## config.mk

```make
export PLATFORM = ihp-sg13g2
export DESIGN_NAME = rs_timer_bank
export DESIGN_NICKNAME = d
export VERILOG_FILES = /design/src/rtl/rs_timer_pkg.sv /design/src/rtl/rs_timer_chan.sv /design/src/rtl/rs_timer_bank.sv
export SDC_FILE = /design/constraint.sdc
export NUM_CORES = 1
export LEC_CHECK = 0
export BUFFER_PORTS_ARGS = -buffer_cell sg13g2_buf_2
export CORE_ASPECT_RATIO = 1.25
export CORE_MARGIN = 35
export CORE_UTILIZATION = 60
export DETAILED_ROUTE_END_ITERATION = 7
export HOLD_SLACK_MARGIN = 0.08
export PLACE_DENSITY = 0.83
export SLEW_MARGIN = 20
export SYNTH_ARGS = -nofsm -noshare
export SYNTH_HDL_FRONTEND = slang
export SYNTH_SLANG_ARGS = --single-unit
```

## constraint.sdc

```tcl
create_clock -name clk_i -period 4.7 [get_ports clk_i]
set_clock_uncertainty 0.15 [all_clocks]
set_input_delay 0.235 -clock clk_i [delete_from_list [all_inputs] [get_ports clk_i]]
set_output_delay 0.235 -clock clk_i [all_outputs]
set_load 0.01 [all_outputs]
```

## src/rtl/rs_timer_pkg.sv

```systemverilog
// Shared types for the timer bank: the per-channel counting mode.
package rs_timer_pkg;

   typedef enum logic [1:0] {
      MODE_FREE    = 2'b00,
      MODE_RELOAD  = 2'b01,
      MODE_ONESHOT = 2'b10,
      MODE_RSVD    = 2'b11
   } mode_e;

endpackage

```

## src/rtl/rs_timer_chan.sv

```systemverilog
// One timer channel: counter, run status, sticky wrap flag and compare pulse.
// Advances on the shared prescaler tick; clr > load > step priority.
module rs_timer_chan
   import rs_timer_pkg::*;
#(
   parameter int DATA_WIDTH = 16
) (
   input  logic                  clk_i,
   input  logic                  rst_i,
   input  logic                  i_tick,
   input  logic                  i_en,
   input  logic                  i_down,
   input  logic [1:0]            i_mode,
   input  logic [DATA_WIDTH-1:0] i_delta,
   input  logic [DATA_WIDTH-1:0] i_reload,
   input  logic [DATA_WIDTH-1:0] i_cmp,
   input  logic                  i_clr,
   input  logic                  i_load,
   input  logic                  i_flag_clr,
   output logic [DATA_WIDTH-1:0] o_dat,
   output logic                  o_ovf,
   output logic                  o_cmp,
   output logic                  o_run
);

   logic [DATA_WIDTH-1:0] r_cnt;
   logic                  r_run;
   logic                  r_ovf;
   logic                  r_cmp;

   mode_e                 w_mode;
   logic [DATA_WIDTH:0]   w_sum;
   logic                  w_wrap;
   logic                  w_step;
   logic [DATA_WIDTH-1:0] w_cnt_d;
   logic                  w_run_d;
   logic                  w_upd;
   logic                  w_wrap_ev;

   assign w_mode = mode_e'(i_mode);

   // The extra MSB is the carry when counting up and the borrow when counting down.
   assign w_sum  = i_down ? ({1'b0, r_cnt} - {1'b0, i_delta})
                          : ({1'b0, r_cnt} + {1'b0, i_delta});
   assign w_wrap = w_sum[DATA_WIDTH];
   assign w_step = i_tick & i_en & r_run & (i_delta != '0);

   always_comb begin
      // NOTE: every output of this block gets a default first, so no path can infer a latch.
      w_cnt_d   = r_cnt;
      w_run_d   = r_run;
      w_upd     = 1'b0;
      w_wrap_ev = 1'b0;
      if (i_clr) begin
         w_cnt_d = '0;
         w_run_d = 1'b1;
         w_upd   = 1'b1;
      end else if (i_load) begin
         w_cnt_d = i_reload;
         w_run_d = 1'b1;
         w_upd   = 1'b1;
      end else if (w_step) begin
         w_upd     = 1'b1;
         w_wrap_ev = w_wrap;
         case (w_mode)
            MODE_RELOAD: w_cnt_d = w_wrap ? i_reload : w_sum[DATA_WIDTH-1:0];
            MODE_ONESHOT: begin
               w_cnt_d = w_wrap ? i_reload : w_sum[DATA_WIDTH-1:0];
               if (w_wrap) w_run_d = 1'b0;
            end
            default: w_cnt_d = w_sum[DATA_WIDTH-1:0];
         endcase
      end
   end

   // NOTE: sequential state uses non-blocking assignments so all flops update together.
   always_ff @(posedge clk_i) begin
      if (rst_i) begin
         r_cnt <= '0;
         r_run <= 1'b1;
         r_ovf <= 1'b0;
         r_cmp <= 1'b0;
      end else begin
         r_cnt <= w_cnt_d;
         r_run <= w_run_d;
         r_cmp <= w_upd & (w_cnt_d == i_cmp);
         r_ovf <= w_wrap_ev | (r_ovf & ~i_flag_clr);
      end
   end

   assign o_dat = r_cnt;
   assign o_ovf = r_ovf;
   assign o_cmp = r_cmp;
   assign o_run = r_run;

endmodule

```

## src/rtl/rs_timer_bank.sv

```systemverilog
// Bank of independent timer channels behind one free-running prescaler.
// Packed configuration ports are sliced per channel here.
module rs_timer_bank
   import rs_timer_pkg::*;
#(
   parameter int NUM_CH     = 4,
   parameter int DATA_WIDTH = 16,
   parameter int PSC_WIDTH  = 8
) (
   input  logic                           clk_i,
   input  logic                           rst_i,
   input  logic [PSC_WIDTH-1:0]           psc_i,
   input  logic [NUM_CH-1:0]              en_i,
   input  logic [NUM_CH-1:0]              down_i,
   input  logic [2*NUM_CH-1:0]            mode_i,
   input  logic [DATA_WIDTH*NUM_CH-1:0]   delta_i,
   input  logic [DATA_WIDTH*NUM_CH-1:0]   reload_i,
   input  logic [DATA_WIDTH*NUM_CH-1:0]   cmp_i,
   input  logic [NUM_CH-1:0]              clr_i,
   input  logic [NUM_CH-1:0]              load_i,
   input  logic [NUM_CH-1:0]              flag_clr_i,
   output logic [DATA_WIDTH*NUM_CH-1:0]   dat_o,
   output logic [NUM_CH-1:0]              ovf_o,
   output logic [NUM_CH-1:0]              cmp_o,
   output logic [NUM_CH-1:0]              run_o
);

   logic [PSC_WIDTH-1:0] r_psc_cnt;
   logic                 w_tick;

   // >= rather than == so lowering psc_i below the running count ticks on the next cycle.
   assign w_tick = (r_psc_cnt >= psc_i);

   always_ff @(posedge clk_i) begin
      if (rst_i)       r_psc_cnt <= '0;
      else if (w_tick) r_psc_cnt <= '0;
      else             r_psc_cnt <= r_psc_cnt + 1'b1;
   end

   for (genvar k = 0; k < NUM_CH; k++) begin : g_chan
      rs_timer_chan #(
         .DATA_WIDTH(DATA_WIDTH)
      ) u_chan (
         .clk_i      (clk_i),
         .rst_i      (rst_i),
         .i_tick     (w_tick),
         .i_en       (en_i[k]),
         .i_down     (down_i[k]),
         .i_mode     (mode_i[2*k +: 2]),
         .i_delta    (delta_i[DATA_WIDTH*k +: DATA_WIDTH]),
         .i_reload   (reload_i[DATA_WIDTH*k +: DATA_WIDTH]),
         .i_cmp      (cmp_i[DATA_WIDTH*k +: DATA_WIDTH]),
         .i_clr      (clr_i[k]),
         .i_load     (load_i[k]),
         .i_flag_clr (flag_clr_i[k]),
         .o_dat      (dat_o[DATA_WIDTH*k +: DATA_WIDTH]),
         .o_ovf      (ovf_o[k]),
         .o_cmp      (cmp_o[k]),
         .o_run      (run_o[k])
      );
   end

endmodule
```

* Yosys cells after proc, flatten, opt, wreduce, memory -nomap -nowiden
Cells that the tools add are included.
** Word-level totals
- Flip-flop bits (word level) :: 84
- Input bits :: 230
** Operators by class
- Add/sub/neg operators :: 9
- Order comparisons :: 1
- Equality and inequality tests :: 12
- Mux-type cells :: 48
- Bitwise gates (word level) :: 28
- Reductions and logical operators :: 17
** Operators with widths (count)
- 16-bit two-way mux :: 20
- 16-bit by 16-bit adder with 17-bit output :: 4
- 17-bit two-way mux :: 4
- 16-bit by 16-bit subtractor with 17-bit output :: 4
- 16-bit equality test :: 4
- 16-bit nonzero test :: 4
- 1-bit two-way mux :: 24
- 1-bit AND :: 20
- 3-bit AND reduction :: 4
- 3-bit OR reduction :: 4
- 2-bit OR reduction :: 5
- 8-bit by 1-bit adder with 8-bit output (second input constant) :: 1
- 2-bit by 1-bit equality test with 1-bit output (second input constant) :: 4
- 2-bit equality test (second input constant) :: 4
- 8-bit >= comparator :: 1
- 1-bit NOT :: 4
- 1-bit OR :: 4

* Logic depth before layout (Yosys ltp)
Gate-level depths: netlist of the first run.
- Depth after elaboration :: 9
- Gate-level depth with buffers :: 25

* By module
A second synthesis of the first run with hierarchy kept.
** Second synthesis, totals
- Cell total of the unflattened synthesis :: 2398
- Area, all modules :: 27162.6 sq um
** By module, submodules not included
- rs_timer_chan at g_chan[1].u_chan ... :: instances 2, cells an instance 576, area an instance 6496.6 sq um, sequential area each 930.8 sq um
- rs_timer_chan at g_chan[0].u_chan :: instances 1, cells an instance 646, area an instance 7164.5 sq um, sequential area each 930.8 sq um
- rs_timer_chan at g_chan[3].u_chan :: instances 1, cells an instance 542, area an instance 6112.3 sq um, sequential area each 930.8 sq um
- rs_timer_bank :: instances 1, cells an instance 58, area an instance 892.7 sq um, sequential area each 391.9 sq um

* Least setup slack after synthesis of the first run
No wires, ideal clock.
- Path kind :: input to register
- Start :: in delta_i[1]
- End :: reg g_chan[0].u_chan.r_cmp
- Setup time :: 0.120 ns
- Data arrival time :: 2.960 ns
- Required time :: 4.430 ns
- Slack :: 1.470 ns
- Stages on the path :: 24
- Cell sequence :: buf_16 nor4_2 buf_8 nand3_1 a221oi_1 buf_2 and2_2 a221oi_1 buf_4 a221oi_1 nor3_2 a221oi_1 buf_2 and4_1 buf_8 or4_1 buf_8 nand2_2 a221oi_1 buf_2 and4_1 a221oi_1 nor4_2 and4_1
** On the way
- Word-level cells in the longest chain between the ends :: 9
- Elaborated cells between the ends (all ways) :: 15
** RTL lines
- start, declared :: RTL line rs_timer_bank.sv:16 : input logic [DATA_WIDTH*NUM_CH-1:0] delta_i,
- 16-bit by 16-bit adder with 17-bit output or 16-bit by 16-bit subtractor with 17-bit output (tied branches) :: RTL line rs_timer_chan.sv:44, rs_timer_chan.sv:43
- 17-bit two-way mux :: RTL line rs_timer_chan.sv:43 : assign w_sum = i_down ? ({1'b0, r_cnt} - {1'b0, i_delta})
- 16-bit two-way mux :: RTL line rs_timer_chan.sv:66, rs_timer_chan.sv:68
- 16-bit two-way mux
- 16-bit two-way mux :: RTL line rs_timer_chan.sv:62 : end else if (w_step) begin
- 16-bit two-way mux :: RTL line rs_timer_chan.sv:58 : end else if (i_load) begin
- 16-bit two-way mux :: RTL line rs_timer_chan.sv:54 : if (i_clr) begin
- 16-bit equality test :: RTL line rs_timer_chan.sv:86 : r_cmp <= w_upd & (w_cnt_d == i_cmp);
- 1-bit AND * :: RTL line rs_timer_chan.sv:86
- end signal, assigned :: RTL line rs_timer_chan.sv:86
- end, declared :: RTL line rs_timer_chan.sv:29 : logic r_cmp;
Every way passes the cells marked *; elsewhere a longest branch is shown, timed or not.
A chain may end at the register's enable or synchronous reset.

* Final worst setup path of the first run
- Start :: in delta_i[32]
- End :: reg g_chan[2].u_chan.r_cmp
** On the way
- Word-level cells in the longest chain between the ends :: 9
- Elaborated cells between the ends (all ways) :: 15
** RTL lines (RTL line)
- 16-bit by 16-bit adder with 17-bit output or 16-bit by 16-bit subtractor with 17-bit output (tied branches) :: rs_timer_chan.sv:44, rs_timer_chan.sv:43
- 17-bit two-way mux :: rs_timer_chan.sv:43
- 16-bit two-way mux :: rs_timer_chan.sv:66, rs_timer_chan.sv:68
- 16-bit two-way mux
- 16-bit two-way mux :: rs_timer_chan.sv:62
- 16-bit two-way mux :: rs_timer_chan.sv:58
- 16-bit two-way mux :: rs_timer_chan.sv:54
- 16-bit equality test :: rs_timer_chan.sv:86
- 1-bit AND * :: rs_timer_chan.sv:86
- end signal, assigned :: rs_timer_chan.sv:86
- end, declared :: rs_timer_chan.sv:29
Marks and branches as above.

==> flow_summary.json, run 1 <==
{
  "grt_max_degree": 17,
  "insertion_delay_ns": 0.31,
  "routed_via_density": 6.78,
  "vias": 17700,
  "clkTransAtPathRegs_ns": 0.03,
  "yosysSeqAreaShare": 0.160,
  "yosysUniqueCellTypes": 38,
  "finish.utilization": 0.700,
  "synthFlopType": "dfrbpq_1",
  "grt_pass1_wl_um": 113000,
  "synthXorXnorAreaFrac": 0.101,
  "fp.dieW_um": 255,
  "metal4_wirelength_um": 8060,
  "fin_area_um2": 29300,
  "metal2_length_um": 37100,
  "maxUsedRoutingLayer": "Metal5",
  "gp_congestion": 0.609,
  "worst_slew_margin_rel": 0.784,
  "firstDrtPassIters": 5,
  "regToRegStartpoint": "g_chan[2].u_chan.o_dat[0]",
  "drive_gt1_frac": 0.132,
  "synth_comb_area_leader": "simple AND/OR/NAND/NOR gates",
  "yosys.area_share.simple": 0.365,
  "grt_usage": 0.125,
  "port_buffers": 305,
  "tightest_slew_ns": 0.541,
  "syn_inst": 2311,
  "synth.avg_cell_area_um2": 11.1,
  "num_antenna_cells": 0,
  "yosysTopAreaCellShare": 0.160,
  "synth_compound_area_frac": 0.217,
  "wl_per_cell_um": 29.5,
  "ctsHtreeMaxLevel": 4,
  "syn_area_um2": 25700,
  "num_io_pins": 306,
  "holdPathStages": 5,
  "fin_nets": 2838,
  "layout_commonest_cell": "buf_2",
  "yosys-mux-area-fraction": 0.0297,
  "cts_root_buf": "buf_8",
  "layout.cells.most_common_list": "buf_2 (307), nor2_1 (245), o21ai_1 (203)",
  "rsz0062_at_grt": "true",
  "hpwl_um": 63300,
  "critPathBufInv": 7,
  "r2r_cells": 20,
  "cpMostUsedCell": "dlygate4sd3_1",
  "rrSetupSlack_ns": 0.38,
  "die_h_um": 301,
  "taps": 0,
  "r2r_end": "g_chan[2].u_chan.o_cmp",
  "clkSinkCount": 84,
  "die_area_um2": 76800,
  "antenna_found_initial": 0,
  "holdPathEnd": "g_chan[0].u_chan.o_cmp",
  "cpMaxStageDelayCell": "dlygate4sd3_1",
  "power.leakage_nw": 938,
  "place_area_um2": 27400,
  "clock.fmax_ghz": 0.224,
  "crit_arrival_ns": 4.49,
  "synthTopCellsByArea": "dfrbpq_1 (16%), xnor2_1 (7.9%), o21ai_1 (7.2%), nor2_1 (6.9%), buf_1 (6.5%)",
  "cp_slowest_stage_delay_ns": 0.41,
  "path_cells": "buf_2 -> nor4_2 -> nand4_1 -> buf_1 -> buf_2 -> nor4_1 -> nor2_1 -> xnor2_1 -> and2_1 -> o21ai_1 -> nand2_1 -> nor3_1 -> mux2_1 -> nor2_1 -> buf_1 -> mux2_1 -> a221oi_1 -> dlygate4sd3_1 -> nand4_1 -> dlygate4sd3_1 -> nor4_1 -> dlygate4sd3_1",
  "slew_viol_final": 0,
  "pre_cts_slack_ns": 0.420,
  "area_delta_synth_final_pct": 14.3,
  "timing.final.hold_violations": 0,
  "p_total_w": 0.00261,
  "drtIter0Drc": 1755,
  "setup_violations": 0,
  "grt_pass1_vias": 16000,
  "worstSetupPathType": "input port to flip-flop",
  "power_density_nw_per_um2": 88.8,
  "antenna_left": 0,
  "core-area_um2": 41900,
  "peakVddDrop_uv": 1860,
  "ys_ff_latch": 84,
  "drv_fanout": 1,
  "crit_path_end_kind": "flip-flop",
  "routed_wirelength_um": 77100,
  "cts_tree": "built",
  "cts_buffers": 17,
  "worstHoldStart": "cmp_i[3]",
  "overflow": 0,
  "drc": 0,
  "hold_class": "input port to flip-flop",
  "cts_buffer_depth": 2,
  "period_share": 0.950,
  "fin_crit_ns": 4.47,
  "cp.required_ns": 4.73,
  "postLayoutSetupSlackWorst_ns": 0.235,
  "violations": "fanout limit",
  "ys_warn_count": 1,
  "path_max_fanout": 7,
  "status": "finished, violations left",
  "row_count": 60,
  "crit_family": "buffers and inverters",
  "wl_metal3_um": 31600,
  "yosys.area.top_type": "dfrbpq_1",
  "drv_cap": 0,
  "cp-start-kind": "input port",
  "place_inst": 2514,
  "start_util": 0.613,
  "layout.cells.non_filler": 2618
}
## registers in the layout, summed over array words and instances, names as in the netlist
register and cells:
g_chan.u_chan.o_cmp 4, g_chan.u_chan.o_ovf 4, r_psc_cnt 8, g_chan.u_chan.o_run 4, g_chan.u_chan.o_dat 64
## cells in the mapped netlist, types with 69 or more instances
| cell | n |
|---|---|
| nor2_1 | 245 |
| inv_1 | 128 |
| a221oi_1 | 73 |
| buf_1 | 231 |
| xnor2_1 | 140 |
| a21oi_1 | 168 |
| and2_1 | 69 |
| dfrbpq_1 | 84 |
| nand3_1 | 70 |
| nor3_1 | 100 |
| nand2_1 | 180 |
| o21ai_1 | 203 |
## layer usage
layer	GRT usage	up-vias
Metal2	0.319	8041
Metal4	0.0133	38
Metal3	0.182	1206
Metal5	0.000357	-
Metal1	-	8459
## metrics by stage
step	TNS, ns	hold slack [ns]
floorplan	0	0.125
global placement	0	0.141
detailed placement	0	0.147
CTS	0	0.0801
global route	-0.0639	0.0848
finish	0	0.109
## tightest hold or removal path: stages
cell and delay (ns):
buf_2 0.07, xnor2_1 0.07, nand2_1 0.04, nor4_1 0.04
and4_1 0.09
## how the worst max path moves through the flow
stage               slack [ns]         from  depth (start not counted)                endpoint
floorplan                 1.47   delta_i[1]                         24  g_chan[0].u_chan.o_cmp
global placement          0.62  delta_i[16]                         18  g_chan[1].u_chan.o_cmp
detailed placement        0.42  delta_i[16]                         18  g_chan[1].u_chan.o_cmp
global route             -0.06  delta_i[32]                         24  g_chan[2].u_chan.o_cmp
CTS                       0.25  delta_i[32]                         22  g_chan[2].u_chan.o_cmp
finish                    0.23  delta_i[32]                         22  g_chan[2].u_chan.o_cmp
## power breakdown
part | switching [W] | internal (W) | total [W]
logic | 0.000464 | 0.000338 | 0.000802
registers | 0.0000254 | 0.000990 | 0.00102
clock network | 0.000270 | 0.000518 | 0.000788
## logic make-up after synthesis
logic type                Yosys count
xor gates and xnor gates          178
muxes                              42
buffers and inverters             431
DFF                                84
and+or+nand+nor                  1034
other                               1
AOI/OAI and AO/OA                 541
## what timing repair did
action | in CTS | in global routing
hold buffers | 63 | 4
setup buffers | 0 | 8
gates resized for setup | 0 | 1
hold endpoints to repair | 54 | 4
endpoints found under the setup margin | 0 | 2
## cell type report
| class | count | area, µm² |
|---|---|---|
| clock buffer | 17 | 749 |
| multi-input combinational | 1795 | 18300 |
| tie | 84 | 610 |
| inverter | 130 | 719 |
| clock inverter | 12 | 65.3 |
| sequential | 84 | 4120 |
| timing repair buffer | 496 | 4760 |
| fill | 2206 | 12600 |
Power figures use the tool's default switching activity.
==> inputs of run 2 (changes only) <==
ABC_AREA = 1   (was not set)
PLACE_DENSITY = not set   (was 0.83)
PLACE_DENSITY_LB_ADDON = 0.05   (was not set)
==> run 2 against run 1 <==
Against the previous run: the flow still finishes with violations (fanout limit); combinational power shrank 17%; sequential share of layout area grew 2.9 points; setup slack gained 0.58 ns; synthesized area shrank 24%; core utilization grew 6.9 points; critical endpoint is now g_chan[0].u_chan.o_cmp; largest cell class unchanged; largest power group unchanged.
==> flow_summary.json, run 2 <==
{
  "status": "finished, violations left",
  "violations": "fanout limit",
  "cpMaxStageDelayCell": "dlygate4sd3_1",
  "antenna_left": 0,
  "synthTopCellsByArea": "dfrbpq_1 (21%), nand2_1 (13%), a21oi_1 (8.9%), nor2_1 (7.9%), inv_1 (7.2%)",
  "place_area_um2": 22500,
  "num_io_pins": 306,
  "crit_arrival_ns": 3.92,
  "drc": 0,
  "setup_violations": 0,
  "multi_input_area_um2": 12900,
  "hold_class": "input port to flip-flop",
  "grt_pass1_wl_um": 83100,
  "crit_family": "simple AND/OR/NAND/NOR gates",
  "finish.utilization": 0.769,
  "r2r_cells": 33,
  "die_h_um": 271,
  "ctsHtreeMaxLevel": 4,
  "taps": 0,
  "yosysSeqAreaShare": 0.211,
  "postLayoutSetupSlackWorst_ns": 0.810,
  "ys_ff_latch": 84,
  "cpMostUsedCell": "nand2_2",
  "ys_warn_count": 1,
  "grt_usage": 0.114,
  "tns_ns": 0,
  "port_buffers": 305,
  "routed_via_density": 5.50,
  "crit_path_end_kind": "flip-flop",
  "path_max_fanout": 8,
  "yosysUniqueCellTypes": 34,
  "timing.final.hold_violations": 0,
  "core-area_um2": 31600,
  "register_area_um2": 4120,
  "start_util": 0.616,
  "cp.required_ns": 4.73,
  "postCtsHoldBufs": 60,
  "gp_congestion": 0.588,
  "clock.fmax_ghz": 0.257,
  "cts_buffers": 17,
  "grt_max_degree": 17,
  "firstDrtPassIters": 5,
  "area_delta_synth_final_pct": 24.8,
  "row_count": 52,
  "n_fill_cell": 1581,
  "antenna_found_initial": 0,
  "insertion_delay_ns": 0.30,
  "drtIter0Drc": 872,
  "fp.dieW_um": 231,
  "cts_setup_buffers": 0,
  "power_density_nw_per_um2": 101,
  "drv_cap": 0,
  "rsz0062_at_grt": "false",
  "peakVddDrop_uv": 5890,
  "endpoint": "g_chan[0].u_chan.o_cmp",
  "ys_top_cells_by_count": "nand2_1 (347), inv_1 (258), nor2_1 (213)",
  "tightest_slew_ns": 0.630,
  "clkSinkCount": 84,
  "worst_slew_margin_rel": 0.749,
  "cts_buffer_depth": 2,
  "worstSetupPathType": "flip-flop to flip-flop",
  "num_antenna_cells": 0,
  "drive_gt1_frac": 0.228,
  "hpwl_um": 47500,
  "cts_tree": "built",
  "fin_crit_ns": 3.89,
  "synth.avg_cell_area_um2": 10.6,
  "place_inst": 2224,
  "grt_pass1_vias": 12300,
  "layout_commonest_cell": "nand2_1",
  "layout.cells.non_filler": 2313,
  "routed_wirelength_um": 56100,
  "synthFlopType": "dfrbpq_1",
  "syn_inst": 1844,
  "yosysTopAreaCellShare": 0.211,
  "die_area_um2": 62700,
  "clkTransAtPathRegs_ns": 0.03,
  "slew_viol_final": 0,
  "largest_register_ffs": 64,
  "r2r_end": "g_chan[0].u_chan.o_cmp",
  "cts_resized": 0,
  "overflow": 0,
  "yosys.area.top_type": "dfrbpq_1",
  "fin_area_um2": 24300,
  "critPathBufInv": 3,
  "layout.cells.most_common_list": "nand2_1 (347), buf_2 (305), inv_1 (270)",
  "cts_root_buf": "buf_8",
  "rrSetupSlack_ns": 0.81,
  "cp_slowest_stage_delay_ns": 0.41,
  "cp-start-kind": "flip-flop",
  "yosysMostFrequentCell": "nand2_1",
  "drv_fanout": 1,
  "regToRegStartpoint": "g_chan[0].u_chan.o_dat[1]",
  "syn_area_um2": 19500,
  "worst-path-stages": 33,
  "critPathLaunch": "g_chan[0].u_chan.o_dat[1]",
  "vias": 12700,
  "pre_cts_slack_ns": 1.04,
  "fin_nets": 2533,
  "wl_per_cell_um": 24.3,
  "period_share": 0.828,
  "power.leakage_nw": 601
}
## run 2: report_power, final
part	internal [W]	switching (W)
Sequential	0.000992	0.0000174
Clock	0.000517	0.000255
Combinational	0.000286	0.000378
Total	0.00180	0.000651
## run 2: worst min path at each step
stage          cells after the start                         end                    from
2_1_floorplan                      1                r_psc_cnt[0]            r_psc_cnt[0]
3_3_place_gp                       2      g_chan[0].u_chan.o_ovf  g_chan[0].u_chan.o_ovf
3_5_place_dp                       2      g_chan[2].u_chan.o_ovf  g_chan[2].u_chan.o_ovf
4_1_cts                            5  g_chan[1].u_chan.o_dat[15]            reload_i[31]
5_1_grt                            5   g_chan[0].u_chan.o_dat[0]             reload_i[0]
6_report                           5  g_chan[2].u_chan.o_dat[15]            reload_i[47]
## run 2: area by class of cell
type                    instances  area share
clock inverters                12     0.00269
multi-input cells            1394       0.530
repair buffers                439       0.176
inverters                     283      0.0660
flip-flops and latches         84       0.169
tie cells                      84      0.0251
clock buffers                  17      0.0308
## run 2: tightest hold or removal path: cells and delay by family
kind | cells | cell delay, ns
AND/OR/NAND/NOR | 2 | 0.11
buffers and inverters | 2 | 0.10
AO/OA/AOI/OAI | 1 | 0.06
## run 2: metal layers
layer | routed length, µm | vias up | GRT usage
Metal1 | - | 6572 | -
Metal2 | 28000 | 5636 | 0.284
Metal3 | 24600 | 515 | 0.179
Metal4 | 3540 | 3 | 0.00672
Metal5 | 4 | - | 0
## run 2: per-stage QoR
| step | total power [W] | hold WS [ns] |
|---|---|---|
| after CTS | 0.00244 | 0.0800 |
| after global placement | 0.00162 | 0.138 |
| after floorplan | 0.00146 | 0.110 |
| after detailed placement | 0.00164 | 0.142 |
| final | 0.00245 | 0.0962 |
| after global routing | 0.00255 | 0.0914 |
## run 2: logic make-up (layout without fill, tap and decap cells)
group,after synthesis,count (layout),synth area share
flops,84,84,0.211
compound gates,246,246,0.118
buf+inv,365,751,0.127
other cells,1,84,0.000373
simple gates,1010,1010,0.440
xor+xnor,138,138,0.103
==> inputs of run 3 (changes only) <==
CORE_UTILIZATION = 52   (was 60)
clock period = 3.2 ns   (was 4.7 ns; I/O delays follow)
==> run 3 against run 2 <==
Against the previous run: the flow still finishes with violations (fanout limit); via count increased by 6.3%; die area rose by 11%; non-clock buffer count up 199; critical path depth is 4 higher; register-to-register slack got worse by 0.70 ns; global-route usage is 0.64 points lower; sequential share of layout area fell by 1.6 points; flip-flop and latch count unchanged; fmax grew 26%; cell count rose by 8.6%; count of clock-buffer cells in the layout stayed put; sequential power increased by 47%.
==> flow_summary.json, run 3 (same netlist as run 2, synthesis figures left out) <==
{
  "taps": 0,
  "rrSetupSlack_ns": 0.11,
  "drv_cap": 0,
  "grt_max_degree": 17,
  "vias": 13500,
  "die_h_um": 286,
  "period_share": 0.965,
  "cpMaxStageDelayCell": "dfrbpq_1",
  "area_delta_synth_final_pct": 38.4,
  "grt_pass1_vias": 12700,
  "regToRegStartpoint": "g_chan[2].u_chan.o_dat[0]",
  "crit_path_end_kind": "flip-flop",
  "register_area_um2": 4120,
  "grt_pass1_wl_um": 85700,
  "cts_buffer_depth": 2,
  "drtIter0Drc": 742,
  "firstDrtPassIters": 5,
  "worst_slew_margin_rel": 0.815,
  "drv_fanout": 1,
  "num_antenna_cells": 0,
  "status": "finished, violations left",
  "setup_violations": 0,
  "clock.fmax_ghz": 0.324,
  "cts_tree": "built",
  "overflow": 0,
  "drive_gt1_frac": 0.234,
  "hpwl_um": 48000,
  "port_buffers": 305,
  "cpMostUsedCell": "buf_1",
  "slew_viol_final": 0,
  "power_density_nw_per_um2": 139,
  "num_io_pins": 306,
  "hold_slack_ns": 0.103,
  "timing.final.hold_violations": 0,
  "die_area_um2": 69600,
  "fp.dieW_um": 243,
  "fin_nets": 2732,
  "crit_arrival_ns": 3.12,
  "worstSetupPathType": "flip-flop to flip-flop",
  "cp_slowest_stage_delay_ns": 0.22,
  "routed_via_density": 5.38,
  "cts_root_buf": "buf_8",
  "r2r_end": "g_chan[2].u_chan.o_cmp",
  "pre_cts_slack_ns": -0.132,
  "largest_register_ffs": 64,
  "p_total_w": 0.00375,
  "r2r_cells": 37,
  "postLayoutSetupSlackWorst_ns": 0.113,
  "start_util": 0.532,
  "holdPathEnd": "g_chan[3].u_chan.o_dat[2]",
  "cts_buffers": 17,
  "clkSinkCount": 84,
  "place_inst": 2272,
  "antenna_left": 0,
  "fin_crit_ns": 3.09,
  "routed_wirelength_um": 60800,
  "ctsHtreeMaxLevel": 4,
  "path_max_fanout": 4,
  "grt_usage": 0.108,
  "rsz0062_at_grt": "true",
  "insertion_delay_ns": 0.30,
  "violations": "fanout limit",
  "wl_per_cell_um": 24.2,
  "layout.cells.most_common_list": "nand2_1 (332), buf_2 (313), inv_1 (267)",
  "multi_input_area_um2": 13000,
  "clkTransAtPathRegs_ns": 0.03,
  "cp-start-kind": "flip-flop",
  "drc": 0,
  "row_count": 56,
  "hold_class": "input port to flip-flop",
  "worstHoldStart": "reload_i[50]",
  "core-area_um2": 36600,
  "cp.required_ns": 3.23,
  "peakVddDrop_uv": 4380,
  "holdPathStages": 6,
  "gp_congestion": 0.580,
  "finish.utilization": 0.737,
  "tightest_slew_ns": 0.465,
  "antenna_found_initial": 0,
  "layout_commonest_cell": "nand2_1",
  "layout.cells.non_filler": 2512,
  "power.leakage_nw": 779,
  "n_fill_cell": 1877
}
run 3: cell count changes in the layout (fill, tap and decap cells not counted), sizes merged:
cell         previous run  this run
buf                   396       503
dlygate4sd2             0         1
dlygate4sd3            60       151
run 3: per-layer routing:
layer   track usage  part of all wire  wire [µm]
Metal2        0.268              0.50      30600
Metal5            0           0.00016         10
Metal3        0.165              0.42      25800
Metal4       0.0102             0.072       4390
run 3: worst max path at each step:
stage,from,end,slack [ns],cells past startpoint
6_report,g_chan[2].u_chan.o_dat[0],g_chan[2].u_chan.o_cmp,0.11,37
5_1_grt,delta_i[33],g_chan[2].u_chan.o_cmp,-0.13,41
4_1_cts,g_chan[0].u_chan.o_dat[0],g_chan[0].u_chan.o_dat[11],0.05,29
3_5_place_dp,delta_i[48],g_chan[3].u_chan.o_cmp,-0.13,37
3_3_place_gp,delta_i[48],g_chan[3].u_chan.o_cmp,-0.04,38
2_1_floorplan,down_i[0],g_chan[0].u_chan.o_cmp,0.38,36
run 3: through the flow:
stage	instance area, µm²	setup TNS, ns
4_1_cts	26200	0
3_5_place_dp	22900	-0.289
5_1_grt	26900	-0.518
6_report	26900	0
2_1_floorplan	20100	0
3_3_place_gp	22900	-0.0500
run 3: worst max-delay path: cells and delay by family (launching register included):
| family | cells | cell delay [ns] |
|---|---|---|
| AO/OA/AOI/OAI | 1 | 0.14 |
| buffers and inverters | 13 | 0.90 |
| flip-flops | 1 | 0.22 |
| AND/OR/NAND/NOR | 23 | 1.56 |
run 3: power by group:
group / switching [W] / internal (W)
Sequential: 0.0000254 / 0.00146
Clock: 0.000383 / 0.000760
Combinational: 0.000593 / 0.000533
run 3: timing repair:
action / in CTS / in global routing
gates resized for setup: 0 / 59
setup endpoints to repair: 0 / 9
hold buffers: 152 / 1
setup buffers: 0 / 59
hold endpoints to repair: 72 / 1
run 3: cell type report:
| type | instances | area share |
|---|---|---|
| repair buffers | 638 | 0.252 |
| multi-input cells | 1394 | 0.483 |
| clock buffers | 17 | 0.0278 |
| inverters | 283 | 0.0597 |
| tie cells | 84 | 0.0226 |
| clock inverters | 12 | 0.00242 |
| flip-flops and latches | 84 | 0.153 |
